===== src/rtl/seg_seq_scan_pkg.sv =====
// Shared definitions for the seven-segment sequencer: segment font (active-high),
// FSM state encoding and pushbutton indices.
package seg_seq_scan_pkg;

    typedef enum logic [1:0] {
        ST_IDLE  = 2'd0,
        ST_RUN   = 2'd1,
        ST_PAUSE = 2'd2
    } state_t;

    localparam int BTN_RUN  = 0;
    localparam int BTN_CLR  = 1;
    localparam int BTN_DIR  = 2;
    localparam int BTN_STEP = 3;

    // Segment order {dp,g,f,e,d,c,b,a}, 1 = lit
    localparam logic [7:0] SEG_0     = 8'h3F;
    localparam logic [7:0] SEG_1     = 8'h06;
    localparam logic [7:0] SEG_2     = 8'h5B;
    localparam logic [7:0] SEG_3     = 8'h4F;
    localparam logic [7:0] SEG_4     = 8'h66;
    localparam logic [7:0] SEG_5     = 8'h6D;
    localparam logic [7:0] SEG_6     = 8'h7D;
    localparam logic [7:0] SEG_7     = 8'h07;
    localparam logic [7:0] SEG_8     = 8'h7F;
    localparam logic [7:0] SEG_9     = 8'h6F;
    localparam logic [7:0] SEG_BLANK = 8'h00;

    function automatic logic [7:0] seg_font(input logic [3:0] d);
        case (d)
            4'd0:    return SEG_0;
            4'd1:    return SEG_1;
            4'd2:    return SEG_2;
            4'd3:    return SEG_3;
            4'd4:    return SEG_4;
            4'd5:    return SEG_5;
            4'd6:    return SEG_6;
            4'd7:    return SEG_7;
            4'd8:    return SEG_8;
            4'd9:    return SEG_9;
            default: return SEG_BLANK;
        endcase
    endfunction

endpackage


===== src/rtl/seg_seq_scan_btn_debounce.sv =====
// Pushbutton conditioner: 2-FF synchroniser, symmetric DEB_CYC-sample debounce,
// and a single-cycle pulse on each recognised press (button is active-low).
module seg_seq_scan_btn_debounce
    import seg_seq_scan_pkg::*;
#(
    parameter int DEB_CYC = 2
) (
    input  logic clk,
    input  logic rst_n,
    input  logic btn_n,
    output logic press
);

    localparam int CW = (DEB_CYC > 1) ? $clog2(DEB_CYC) : 1;

    logic          sync_p0;
    logic          sync_p1;
    logic          held;
    logic [CW-1:0] cnt;

    // held=1 means pressed; a sample equal to held disagrees with the stable level
    always_ff @(posedge clk or negedge rst_n) begin
        if (!rst_n) begin
            sync_p0 <= 1'b1;
            sync_p1 <= 1'b1;
            held    <= 1'b0;
            cnt     <= '0;
            press   <= 1'b0;
        end else begin
            sync_p0 <= btn_n;
            sync_p1 <= sync_p0;
            press   <= 1'b0;
            if (sync_p1 == held) begin
                if (cnt == CW'(DEB_CYC - 1)) begin
                    cnt   <= '0;
                    held  <= ~held;
                    press <= ~held;
                end else begin
                    cnt <= cnt + 1'b1;
                end
            end else begin
                cnt <= '0;
            end
        end
    end

endmodule


===== src/rtl/seg_seq_scan.sv =====
// N-digit BCD up/down counter with run/pause/step control on a multiplexed 7-seg display.
// Optional macro LZ_BLANK_EN blanks leading zeros (digit 0 always shown).
module seg_seq_scan
    import seg_seq_scan_pkg::*;
#(
    parameter int NUM_DIG     = 4,
    parameter int CLK_HZ      = 27_000_000,
    parameter int SCAN_HZ     = 1000,
    parameter int TICK_HZ     = 10,
    parameter int DEB_MS      = 20,
    parameter int DIG_ACT_LOW = 1,
    parameter int SEG_ACT_LOW = 1
) (
    input  logic                 clk,
    input  logic                 rst_n,
    input  logic [3:0]           button,
    output logic [NUM_DIG-1:0]   dig,
    output logic [7:0]           smg,
    output logic [4*NUM_DIG-1:0] count_o,
    output logic                 run_o
);

    localparam int CNT_W    = 4 * NUM_DIG;
    localparam int SCAN_DIV = (CLK_HZ / SCAN_HZ > 0) ? CLK_HZ / SCAN_HZ : 1;
    localparam int TICK_DIV = (CLK_HZ / TICK_HZ > 0) ? CLK_HZ / TICK_HZ : 1;
    localparam int DEB_CYC  = (CLK_HZ / 1000 * DEB_MS > 0) ? CLK_HZ / 1000 * DEB_MS : 1;
    localparam int IW       = (NUM_DIG > 1) ? $clog2(NUM_DIG) : 1;
    localparam int SW       = (SCAN_DIV > 1) ? $clog2(SCAN_DIV) : 1;
    localparam int TW       = (TICK_DIV > 1) ? $clog2(TICK_DIV) : 1;
    localparam logic [NUM_DIG-1:0] DIG_OFF = (DIG_ACT_LOW != 0) ? '1 : '0;
    localparam logic [7:0]         SEG_OFF = (SEG_ACT_LOW != 0) ? 8'hFF : 8'h00;

    function automatic logic [CNT_W-1:0] bcd_inc(input logic [CNT_W-1:0] v);
        logic [CNT_W-1:0] r;
        logic             c;
        r = v;
        c = 1'b1;
        for (int i = 0; i < NUM_DIG; i++) begin
            if (c) begin
                if (v[4*i +: 4] == 4'd9) begin
                    r[4*i +: 4] = 4'd0;
                end else begin
                    r[4*i +: 4] = v[4*i +: 4] + 4'd1;
                    c = 1'b0;
                end
            end
        end
        return r;
    endfunction

    function automatic logic [CNT_W-1:0] bcd_dec(input logic [CNT_W-1:0] v);
        logic [CNT_W-1:0] r;
        logic             b;
        r = v;
        b = 1'b1;
        for (int i = 0; i < NUM_DIG; i++) begin
            if (b) begin
                if (v[4*i +: 4] == 4'd0) begin
                    r[4*i +: 4] = 4'd9;
                end else begin
                    r[4*i +: 4] = v[4*i +: 4] - 4'd1;
                    b = 1'b0;
                end
            end
        end
        return r;
    endfunction

    logic [3:0]       press;
    state_t           state;
    logic             dir;
    logic [CNT_W-1:0] count;
    logic [TW-1:0]    tick;
    logic [SW-1:0]    scan_cnt;
    logic [IW-1:0]    idx;
    logic             tick_hit;
    logic             step_en;

    for (genvar b = 0; b < 4; b++) begin : g_btn
        seg_seq_scan_btn_debounce #(.DEB_CYC(DEB_CYC)) u_deb (
            .clk   (clk),
            .rst_n (rst_n),
            .btn_n (button[b]),
            .press (press[b])
        );
    end

    assign tick_hit = (state == ST_RUN) && (tick == TW'(TICK_DIV - 1));
    assign step_en  = tick_hit || (press[BTN_STEP] && (state != ST_RUN));

    // Control FSM and BCD counter; clear overrides every other request
    always_ff @(posedge clk or negedge rst_n) begin
        if (!rst_n) begin
            state <= ST_IDLE;
            run_o <= 1'b0;
            dir   <= 1'b0;
            count <= '0;
        end else if (press[BTN_CLR]) begin
            state <= ST_IDLE;
            run_o <= 1'b0;
            count <= '0;
        end else begin
            if (press[BTN_DIR])
                dir <= ~dir;
            if (step_en)
                count <= dir ? bcd_dec(count) : bcd_inc(count);
            if (press[BTN_RUN]) begin
                case (state)
                    ST_RUN: begin
                        state <= ST_PAUSE;
                        run_o <= 1'b0;
                    end
                    default: begin
                        state <= ST_RUN;
                        run_o <= 1'b1;
                    end
                endcase
            end
        end
    end

    always_ff @(posedge clk or negedge rst_n) begin
        if (!rst_n)
            tick <= '0;
        else if (state != ST_RUN || tick == TW'(TICK_DIV - 1))
            tick <= '0;
        else
            tick <= tick + 1'b1;
    end

    always_ff @(posedge clk or negedge rst_n) begin
        if (!rst_n) begin
            scan_cnt <= '0;
            idx      <= '0;
        end else if (scan_cnt == SW'(SCAN_DIV - 1)) begin
            scan_cnt <= '0;
            idx      <= (idx == IW'(NUM_DIG - 1)) ? '0 : idx + 1'b1;
        end else begin
            scan_cnt <= scan_cnt + 1'b1;
        end
    end

    logic [3:0]         digit_p0;
    logic [IW-1:0]      hi_nz_p0;
    logic [7:0]         seg_p0;
    logic [NUM_DIG-1:0] onehot_p0;

    always_comb begin
        digit_p0 = 4'd0;
        hi_nz_p0 = '0;
        for (int i = 0; i < NUM_DIG; i++) begin
            if (IW'(i) == idx)
                digit_p0 = count[4*i +: 4];
            if (count[4*i +: 4] != 4'd0)
                hi_nz_p0 = IW'(i);
        end
        seg_p0 = seg_font(digit_p0);
`ifdef LZ_BLANK_EN
        if (idx > hi_nz_p0)
            seg_p0 = SEG_BLANK;
`endif
        if (idx == '0 && dir)
            seg_p0[7] = 1'b1;
        onehot_p0 = NUM_DIG'(1) << idx;
    end

    // Display register stage: one cycle behind scan index / count
    logic [NUM_DIG-1:0] dig_p1;
    logic [7:0]         smg_p1;

    always_ff @(posedge clk or negedge rst_n) begin
        if (!rst_n) begin
            dig_p1 <= DIG_OFF;
            smg_p1 <= SEG_OFF;
        end else begin
            dig_p1 <= onehot_p0 ^ DIG_OFF;
            smg_p1 <= seg_p0 ^ SEG_OFF;
        end
    end

    assign dig     = dig_p1;
    assign smg     = smg_p1;
    assign count_o = count;

endmodule


===== config.mk =====
export PLATFORM = ihp-sg13g2
export DESIGN_NAME = seg_seq_scan
export DESIGN_NICKNAME = d
export VERILOG_FILES = /design/src/rtl/seg_seq_scan_pkg.sv /design/src/rtl/seg_seq_scan_btn_debounce.sv /design/src/rtl/seg_seq_scan.sv
export SDC_FILE = /design/constraint.sdc
export NUM_CORES = 1
export LEC_CHECK = 0
export BUFFER_PORTS_ARGS = -buffer_cell sg13g2_buf_2
export CAP_MARGIN = 10
export CORE_AREA = 18 18 205 208
export DETAILED_ROUTE_END_ITERATION = 10
export DIE_AREA = 0 0 223 226
export GPL_TIMING_DRIVEN = 0
export SLEW_MARGIN = 40
export SYNTH_ARGS = -nofsm -noshare
export SYNTH_HDL_FRONTEND = slang
export SYNTH_SLANG_ARGS = --single-unit

===== constraint.sdc =====
create_clock -name clk -period 1.42 [get_ports clk]
set_clock_uncertainty 0.05 [all_clocks]
set_input_delay 0.284 -clock clk [delete_from_list [all_inputs] [get_ports clk]]
set_output_delay 0.284 -clock clk [all_outputs]
set_load 0.01 [all_outputs]

==> results of run 1 <==
## registers in the layout (all words and copies together), names as in the netlist
register             flops
dig                      4
g_btn.u_deb.cnt         80
g_btn.u_deb.sync_p0      4
idx                      2
g_btn.u_deb.held         4
count_o                 16
smg                      8
dir                      1
tick                    22
g_btn.u_deb.sync_p1      4
state                    2
scan_cnt                15
g_btn.u_deb.press        4
## cell families after synthesis
group,synth area share [%]
simple gates,23.6
flops,53.7
xor+xnor,12.0
buf+inv,4.73
compound gates,3.81
mux,2.20
## routing by layer
layer / up-vias / GRT usage [%]
Metal1: 3322 / -
Metal2: 2706 / 15.4
Metal3: 109 / 10.4
Metal4: 0 / 0.0256
Metal5: - / 0
## cell usage after synthesis, types with 15 or more instances
cell | instances | share of area (%)
buf_1 | 30 | 1.4
nand2b_1 | 15 | 0.90
nand4_1 | 27 | 1.9
a21oi_1 | 21 | 1.3
inv_1 | 39 | 1.4
xnor2_1 | 61 | 5.8
nor4_1 | 15 | 1.1
nor2_1 | 146 | 7.0
nand2_1 | 52 | 2.5
nor3_1 | 21 | 1.3
nand3_1 | 45 | 2.7
o21ai_1 | 25 | 1.5
nor2b_1 | 22 | 1.3
xor2_1 | 64 | 6.1
dfrbpq_1 | 166 | 54
and2_1 | 16 | 0.96
## layout make-up
cell class	count	area share (%)
clock inverter	6	0.182
multi-input combinational	600	35.7
buffer	46	2.63
clock buffer	49	8.39
sequential	166	45.4
timing repair buffer	121	6.49
inverter	39	1.18
## report_power, final
group / internal, uW / switching (uW)
combinational: 47.8 / 102
clock: 3350 / 1500
sequential: 6330 / 20.7
total: 9730 / 1620
## worst reg2reg max path, stage delays in order, from the launching register on
cell and delay, ps:
dfrbpq_1 180, buf_8 80, and4_1 150, and2_2 120, and4_2 200, a21o_1 150
buf_2 100, nand3_1 70, buf_4 110, mux2_1 130
## worst paths after layout
kind                                     endpoint  slack, ps  cells after the start
setup / recovery                      count_o[14]        -10                      9
hold / removal             g_btn[3].u_deb.sync_p1        140                      0
setup reg to reg                      count_o[14]        -10                      9
hold reg to reg            g_btn[3].u_deb.sync_p1        140                      0
max in group asynchronous   g_btn[3].u_deb.cnt[5]        320                      5
min in group asynchronous   g_btn[0].u_deb.cnt[9]        340                      3
## timing repair
action                                  CTS  global route
resized for setup                        35            22
setup buffers                            10            12
hold buffers                              4             0
endpoints found under the hold margin     4             0
pin swaps                                 6            15
endpoints found under the setup margin   44            54
## metrics by stage
stage               hold slack (ps)  worst slack, ps  power (uW)
finish                          141            -14.4       11400
global route                    148            -65.1       11700
CTS                             142            -9.20       11400
detailed placement              134             -282        6540
global placement                135            -1220        6550
floorplan                       134             14.3        6440
==> reports/qor.csv, run 1 <==
stage,metric,value,unit
detailed_routing,drt total wl,23400,um
min_path,HP Start,g_btn[3].u_deb.sync_p0,
yosys,Mapped Area,0.0151,mm^2
floorplan,IO Pins,35,
floorplan,core area,0.0353,mm^2
yosys,Cells after Synth,856,
power,maximum vdd drop,8710,uV
setup_path,Worst Setup End Kind,flip-flop,
layout,final layout net count,1029,
setup_path,CP bufs+invs,3,
cts,CTS tree,done,
cts,CTS H-Tree Depth,5,
yosys,syn nets,862,
layout,Finished Layout Cells,1027,
place,placed cell count,951,
timing,max-fanout violation count,1,
grt,first-pass GRT wire length,38700,um
timing,Finish-stage setup viols,4,
status,status,"finished, violations left",
layout,Multi-input gate area,0.00639,mm^2
setup_path,Crit path max-delay family,simple AND/OR/NAND/NOR gates,
timing,Slew @ Worst Pin,305,ps
yosys,Synth warnings,1,
grt,initial antenna violation count,0,
cts,TritonCTS Buffers,49,
cts,insertion delay to the later sink of the worst-skew pair,380,ps
cts,Clock Path Buffers,3,
detailed_routing,DR iter-0 viols,269,
timing,Worst slew margin,87.8,%
setup_path,Crit Path Max Fanout,6,
floorplan,Die X,223,um
yosys,"FF+latch count, synth",166,
detailed_routing,DR WL Metal3,10500,um
yosys,"Seq/Total Area, Yosys",53.7,%
place,Placement Cell Area,0.0159,mm^2
setup_path,CP Data Required Time,1630,ps
detailed_routing,Metal2 WL,12300,um
floorplan,die area,0.0504,mm^2
layout,# diodes,0,
floorplan,num rows,50,
layout,"commonest non-fill, non-tap cell in the layout",dfrbpq_1,
setup_path,Critical Path AT,1640,ps
layout,FILL cells,1933,
timing,fin crit period,1430,ps
detailed_routing,Metal4 routed WL,527,um
timing,fin crit share,101,%
timing,"Slew Viols, Final",0,
setup_path,"Slowest-stage cell, CP",and4_2,
cts,"Reg clk slew, reported paths",30,ps
detailed_routing,antenna-violating nets left,0,
job,max_cap viols,0,
grt,pin count of the biggest net entering global routing,17,
yosys,Post-synth top flop,dfrbpq_1,
min_path,Hold Path Class,flip-flop to flip-flop,
timing,Max Clk Rate,697,MHz
layout,share of post-route cells with drive strength above 1,15.1,%
floorplan,Tap Cells,0,
power,Pleak,1.20,uW
detailed_routing,Max Used Layer,Metal4,
timing,Setup WS post-layout,-14.4,ps
place,DP Wirelength,16500,um
grt,GRT Util Overall,6.36,%
place,I/O Buffers,34,
setup_path,Worst Setup Start Kind,flip-flop,
layout,most frequent cells in the layout,"dfrbpq_1, nor2_1, buf_1, xor2_1, xnor2_1",
cts,# clock sinks,166,
timing,RSZ-0062 raised after global routing,true,
setup_path,Crit Path Class,flip-flop to flip-flop,
grt,number of global-route vias before repair,6377,
floorplan,DIE HEIGHT,226,um
setup_path,"Critical Path, Cell by Cell","buf_8, and4_1, and2_2, and4_2, a21o_1, buf_2, nand3_1, buf_4, mux2_1",
setup_path,Worst R2R Start,tick[0],
layout,final core occ,50.8,%
setup_path,Setup crit start,tick[0],
detailed_routing,drt first pass iters,4,
setup_path,max incr delay on CP,200,ps
floorplan,Starting Density,42.9,%
detailed_routing,via count,6137,
cts,CTS root buf,buf_8,
detailed_routing,Post-route DRC,0,
layout,Finished Cell Area,0.0179,mm^2
layout,Layout area overhead,18.3,%
detailed_routing,vias per std cell,5.98,
timing,Fin. Hold Viols,0,
detailed_routing,Avg WL per Cell,22.8,um
grt,GR Overflow Total,0,
layout,Storage cell area,0.00814,mm^2
power,PwrDens,634,mW/mm^2
yosys,synth unique cells,36,
status,failing checks,"max-fanout violations, negative setup slack",
place,gpl congestion,0.448,
timing,Setup TNS Final,-43.2,ps
yosys,synthesized area per cell,17.7,um^2
No activity file was read; power rests on OpenSTA's default activity.
==> run 2: changes to the inputs <==
--- a/config.mk
+++ b/config.mk
@@ -11,6 +11,7 @@
 export DETAILED_ROUTE_END_ITERATION = 10
 export DIE_AREA = 0 0 223 226
 export GPL_TIMING_DRIVEN = 0
+export SKIP_CTS_REPAIR_TIMING = 1
 export SLEW_MARGIN = 40
 export SYNTH_ARGS = -nofsm -noshare
 export SYNTH_HDL_FRONTEND = slang
==> constraint.sdc (replaced) <==
create_clock -name clk -period 1.3 [get_ports clk]
set_clock_uncertainty 0.05 [all_clocks]
set_input_delay 0.26 -clock clk [delete_from_list [all_inputs] [get_ports clk]]
set_output_delay 0.26 -clock clk [all_outputs]
set_load 0.01 [all_outputs]
==> run 2 against run 1 <==
Effect of this change:
- the run still ends with max-fanout violations, negative setup slack unresolved
- sequential power grew 9.3%
- critical path depth is the same
- hold slack is essentially flat
- global-route usage shrank 0.069 points
- clock-buffer cell count grew 1
- final area grew 3.7%
- total power grew 9.4%
- via count grew 3.5%
- setup slack lost 140 ps
- non-clock buffer count grew 52
- die area is the same
- largest power group unchanged
==> reports/qor.csv, run 2 (same netlist as run 1, synthesis figures left out) <==
stage,metric,value,unit,change
detailed_routing,drt total wl,24500,um,+4.7%
floorplan,Die X,223,um,unchanged
timing,max-fanout violation count,1,,unchanged
status,status,"finished, violations left",,
setup_path,max incr delay on CP,210,ps,about the same
grt,initial antenna violation count,0,,unchanged
grt,number of global-route vias before repair,6366,,-0.17%
cts,# clock sinks,166,,unchanged
setup_path,"Slowest-stage cell, CP",and4_2,,
setup_path,Critical Path AT,1660,ps,+20 ps
setup_path,Worst Setup End Kind,flip-flop,,
detailed_routing,vias per std cell,5.88,,-1.5%
cts,insertion delay to the later sink of the worst-skew pair,380,ps,about the same
cts,CTS H-Tree Depth,5,,unchanged
grt,first-pass GRT wire length,38300,um,-1.1%
floorplan,IO Pins,35,,unchanged
job,max_cap viols,0,,unchanged
layout,final layout net count,1081,,+5.1%
min_path,HP Start,g_btn[0].u_deb.sync_p0,,
place,Setup WS pre-CTS,-407,ps,-125 ps
layout,# diodes,0,,unchanged
power,net switching power,1780,uW,+9.5%
layout,max reg flops,80,,unchanged
setup_path,Worst R2R Start,tick[0],,
place,I/O Buffers,34,,unchanged
setup_path,Crit Path Class,flip-flop to flip-flop,,
power,part of the power in combinational logic,1.4,%,about the same
power,cell-internal power,10600,uW,+9.4%
cts,Clock Path Buffers,3,,unchanged
min_path,Hold Path Class,flip-flop to flip-flop,,
timing,Setup WS post-layout,-157,ps,-143 ps
grt,GR Overflow Total,0,,unchanged
timing,Fin. Hold Viols,0,,unchanged
timing,fin crit share,112,%,+11 points
detailed_routing,via count,6354,,+3.5%
cts,TritonCTS Buffers,49,,unchanged
layout,final core occ,52.7,%,+1.9 points
setup_path,Crit Path Max Fanout,4,,-2
setup_path,CP Data Required Time,1500,ps,-130 ps
power,Sequential Power Share,55.9,%,about the same
floorplan,die area,0.0504,mm^2,unchanged
detailed_routing,DR iter-0 viols,383,,+42%
timing,Hold Slack,141,ps,-0.183 ps
detailed_routing,antenna-violating nets left,0,,unchanged
setup_path,CP dominant cell by count,buf_8,,
floorplan,core area,0.0353,mm^2,unchanged
place,placed cell count,951,,unchanged
layout,share of post-route cells with drive strength above 1,18.7,%,+3.6 points
layout,Largest Register,g_btn.u_deb.cnt,,
layout,most frequent cells in the layout,"dfrbpq_1, nor2_1, buf_1, xor2_1, xnor2_1",,
timing,"Slew Viols, Final",0,,unchanged
timing,fin crit period,1460,ps,+22.8 ps
detailed_routing,Avg WL per Cell,22.7,um,-0.46%
setup_path,Setup crit start,tick[0],,
power,Pleak,1.16,uW,-3.5%
power,Sw Share,14.3,%,about the same
floorplan,DIE HEIGHT,226,um,unchanged
cts,"Reg clk slew, reported paths",30,ps,about the same
timing,Finish-stage setup viols,27,,+23
power,PwrDens,668,mW/mm^2,+5.5%
grt,pin count of the biggest net entering global routing,17,,unchanged
floorplan,num rows,50,,unchanged
timing,Worst slew margin,89.8,%,+2.0 points
cts,CTS tree,done,,
grt,GRT Util Overall,6.29,%,-0.069 points
timing,RSZ-0062 raised after global routing,true,,
place,DP Wirelength,16500,um,-0.11%
layout,Layout area overhead,22.7,%,
layout,Finished Layout Cells,1080,,+5.2%
place,gpl congestion,0.441,,-1.4%
layout,"commonest non-fill, non-tap cell in the layout",dfrbpq_1,,
timing,Setup TNS Final,-2080,ps,-2030 ps
detailed_routing,Post-route DRC,0,,unchanged
setup_path,"Critical Path, Cell by Cell","buf_8, and4_1, and2_2, and4_2, a21o_2, buf_8, nand3_1, buf_4, mux2_1",,
power,maximum vdd drop,11900,uV,+36%
detailed_routing,drt first pass iters,6,,+2
floorplan,Tap Cells,0,,unchanged
timing,Max Clk Rate,686,MHz,-1.6%
setup_path,Worst Setup Start Kind,flip-flop,,
status,failing checks,"max-fanout violations, negative setup slack",,
cts,CTS root buf,buf_8,,
power,clock share of power,42.8,%,about the same
floorplan,Starting Density,42.9,%,unchanged
timing,Slew @ Worst Pin,255,ps,-50.5 ps
==> run 2: final cells by class <==
class / instances / area, um^2
Multi-Input combinational cell: 600 / 6480
Buffer: 42 / 513
Clock buffer: 50 / 1510
Fill cell: 1940 / 16700
Sequential cell: 166 / 8170
Timing Repair Buffer: 177 / 1660
Inverter: 39 / 214
Clock inverter: 6 / 32.7
==> run 2: stage by stage <==
step | power (uW) | area [um^2]
after floorplan | 7040 | 15200
after global placement | 7150 | 15500
after detailed placement | 7150 | 15900
after CTS | 12500 | 17500
after global routing | 12800 | 18600
final | 12400 | 18600
==> run 2: power groups by stage <==
stage               logic, uW  registers (uW)  clock network, uW
global route              190            6940               5640
global placement          131            7020                  0
detailed placement        161            6990                  0
CTS                       162            6930               5380
floorplan                51.5            6990                  0
finish                    168            6940               5310
==> run 2: final timing paths <==
check	end	slack, ps	depth (start not counted)
setup / recovery	count_o[14]	-160	9
hold / removal	g_btn[0].u_deb.sync_p1	140	0
setup reg to reg	count_o[14]	-160	9
hold reg to reg	g_btn[0].u_deb.sync_p1	140	0
max in group asynchronous	g_btn[2].u_deb.cnt[10]	90	6
min in group asynchronous	g_btn[1].u_deb.sync_p1	430	3
==> run 2: critical path, delay by kind of cell (launching register included) <==
family,cells,cell delay [ps]
simple gates,4,550
buf+inv,3,260
flops,1,180
compound gates,1,150
mux,1,130
==> run 2: routing by layer <==
metal	wire (um)	GRT usage [%]	vias up
Metal5	0	0	-
Metal4	207	0	0
Metal3	10500	10.4	52
Metal2	13800	15.2	2874
Metal1	-	-	3428
==> run 3: changes to the inputs <==
--- a/config.mk
+++ b/config.mk
@@ -7,9 +7,9 @@
 export LEC_CHECK = 0
 export BUFFER_PORTS_ARGS = -buffer_cell sg13g2_buf_2
 export CAP_MARGIN = 10
-export CORE_AREA = 18 18 205 208
+export CORE_AREA = 18 18 209 212
 export DETAILED_ROUTE_END_ITERATION = 10
-export DIE_AREA = 0 0 223 226
+export DIE_AREA = 0 0 227 230
 export GPL_TIMING_DRIVEN = 0
 export SKIP_CTS_REPAIR_TIMING = 1
 export SLEW_MARGIN = 40
==> run 3 against run 2 <==
Effect of this change:
- the run still ends with max-fanout violations, negative setup slack unresolved
- final area is 0.34% lower
- hold slack about the same
- global-route usage fell by 0.19 points
- clock power rose by 0.8%
- die area rose by 3.6%
- critical endpoint unchanged
- largest cell class unchanged
- largest power group unchanged
- highest routed layer unchanged
==> reports/qor.csv, run 3 (same netlist as run 1, synthesis figures left out) <==
stage,metric,value,unit,change
min_path,HP Start,g_btn[3].u_deb.sync_p0,,
cts,CTS H-Tree Depth,5,,unchanged
floorplan,die area,0.0522,mm^2,+3.6%
min_path,hold depth,0,,unchanged
timing,Hold Slack,141,ps,-0.380 ps
timing,RSZ-0062 raised after global routing,true,,
setup_path,Worst Setup Start Kind,flip-flop,,
cts,insertion delay to the later sink of the worst-skew pair,370,ps,about the same
setup_path,Worst Setup End Kind,flip-flop,,
cts,TritonCTS Buffers,49,,unchanged
setup_path,CP Data Required Time,1490,ps,about the same
layout,final layout net count,1079,,-0.19%
status,failing checks,"max-fanout violations, negative setup slack",,
floorplan,DIE HEIGHT,230,um,+1.8%
setup_path,reg2reg end,count_o[14],,
cts,CTS root buf,buf_8,,
grt,GR Overflow Total,0,,unchanged
layout,share of post-route cells with drive strength above 1,18.3,%,-0.43 points
floorplan,num rows,51,,+2.0%
min_path,Hold Path Class,flip-flop to flip-flop,,
job,max_cap viols,0,,unchanged
layout,max reg flops,80,,unchanged
place,I/O Buffers,34,,unchanged
grt,initial antenna violation count,0,,unchanged
grt,GRT Util Overall,6.10,%,-0.19 points
cts,"Reg clk slew, reported paths",30,ps,about the same
timing,Slew @ Worst Pin,257,ps,+1.77 ps
layout,final core occ,50.4,%,-2.2 points
grt,Metal4 usage,0.0768,%,+0.077 points
timing,Fin. Hold Viols,0,,unchanged
floorplan,core area,0.0367,mm^2,+4.1%
layout,"commonest non-fill, non-tap cell in the layout",dfrbpq_1,,
setup_path,Crit Path Max Fanout,5,,+1
cts,CTS tree,done,,
place,DP Wirelength,16600,um,+0.54%
setup_path,Critical Path AT,1630,ps,-30 ps
detailed_routing,vias per std cell,5.92,,+0.60%
power,maximum vdd drop,15900,uV,+34%
setup_path,Worst R2R Start,tick[1],,
layout,Layout area overhead,22.3,%,
grt,Metal3 Track Usage GR,10.1,%,-0.28 points
grt,Metal2 usage,14.8,%,-0.44 points
setup_path,reg2reg setup slack,-140,ps,+20 ps
status,status,"finished, violations left",,
grt,pin count of the biggest net entering global routing,17,,unchanged
detailed_routing,drt total wl,24400,um,-0.33%
layout,# diodes,0,,unchanged
cts,# clock sinks,166,,unchanged
place,gpl congestion,0.444,,+0.68%
layout,most frequent cells in the layout,"dfrbpq_1, nor2_1, buf_1, xor2_1, xnor2_1",,
power,PwrDens,673,mW/mm^2,+0.66%
grt,first-pass GRT wire length,38100,um,-0.45%
floorplan,Starting Density,41.2,%,-1.7 points
setup_path,Crit Path Class,flip-flop to flip-flop,,
place,Placement Cell Area,0.0159,mm^2,about the same
timing,max-fanout violation count,1,,unchanged
min_path,Worst Hold Path EP,g_btn[3].u_deb.sync_p1,,
floorplan,Die X,227,um,+1.8%
grt,most used routing layer,Metal2,,
floorplan,Tap Cells,0,,unchanged
timing,Worst slew margin,89.8,%,about the same
timing,fin crit share,111,%,-1.4 points
cts,Clock Path Buffers,3,,unchanged
timing,fin crit period,1440,ps,-17.8 ps
grt,number of global-route vias before repair,6348,,-0.28%
setup_path,Reg2Reg Depth,8,,-1
timing,Setup WS post-layout,-139,ps,+17.8 ps
detailed_routing,drt first pass iters,4,,-2
timing,Max Clk Rate,695,MHz,+1.2%
detailed_routing,Post-route DRC,0,,unchanged
detailed_routing,DR iter-0 viols,272,,-29%
detailed_routing,antenna-violating nets left,0,,unchanged
layout,Finished Cell Area,0.0185,mm^2,-0.34%
detailed_routing,via count,6380,,+0.41%
layout,Largest Register,g_btn.u_deb.cnt,,
floorplan,IO Pins,35,,unchanged
detailed_routing,Avg WL per Cell,22.6,um,-0.14%
power,Pleak,1.26,uW,+9.0%
timing,"Slew Viols, Final",0,,unchanged
timing,Finish-stage setup viols,31,,+15%
run 3: cell count changes in the layout (fill, tap and decap cells not counted), sizes merged:
cell,before,now
buf,265,263
run 3: worst max path at each step:
stage	start	to	cells after the start
floorplan	count_o[3]	count_o[12]	9
global placement	rst_n	g_btn[0].u_deb.sync_p0	1
detailed placement	tick[0]	tick[20]	11
CTS	tick[0]	tick[20]	11
global route	tick[5]	count_o[14]	8
finish	tick[1]	count_o[14]	8
run 3: stage by stage:
step	setup TNS (ps)	power, uW	setup WS, ps	std cells
6_report	-2510	12500	-139	1078
5_1_grt	-5360	12800	-230	1078
4_1_cts	-12780	12500	-425	1006
3_5_place_dp	-17650	7150	-396	950
3_3_place_gp	-213940	7150	-1330	890
2_1_floorplan	-108	7040	-24.0	856
run 3: per-layer routing:
metal	wire (um)	vias to the layer above
Metal1	-	3432
Metal2	13200	2858
Metal4	431	0
Metal3	10700	90
Metal5	0	-
run 3: area by class of cell:
class,instances,area [um^2]
Buffer,40,439
Clock buffer,50,1510
Clock inverter,6,32.7
Fill cell,2018,18200
Inverter,39,214
Multi-Input combinational cell,600,6520
Sequential cell,166,8170
Timing Repair Buffer,177,1640
run 3: power breakdown:
group	internal, uW	switching [uW]
clock	3670	1680
combinational	55.7	118
sequential	6920	21.3
run 3: critical path: stages, from the launching register on:
cell and delay (ps):
dfrbpq_2 200, and4_1 160, and2_2 120, and4_2 210, a21o_1 140, buf_2 90, nand3_1 80, buf_4 110
mux2_1 130
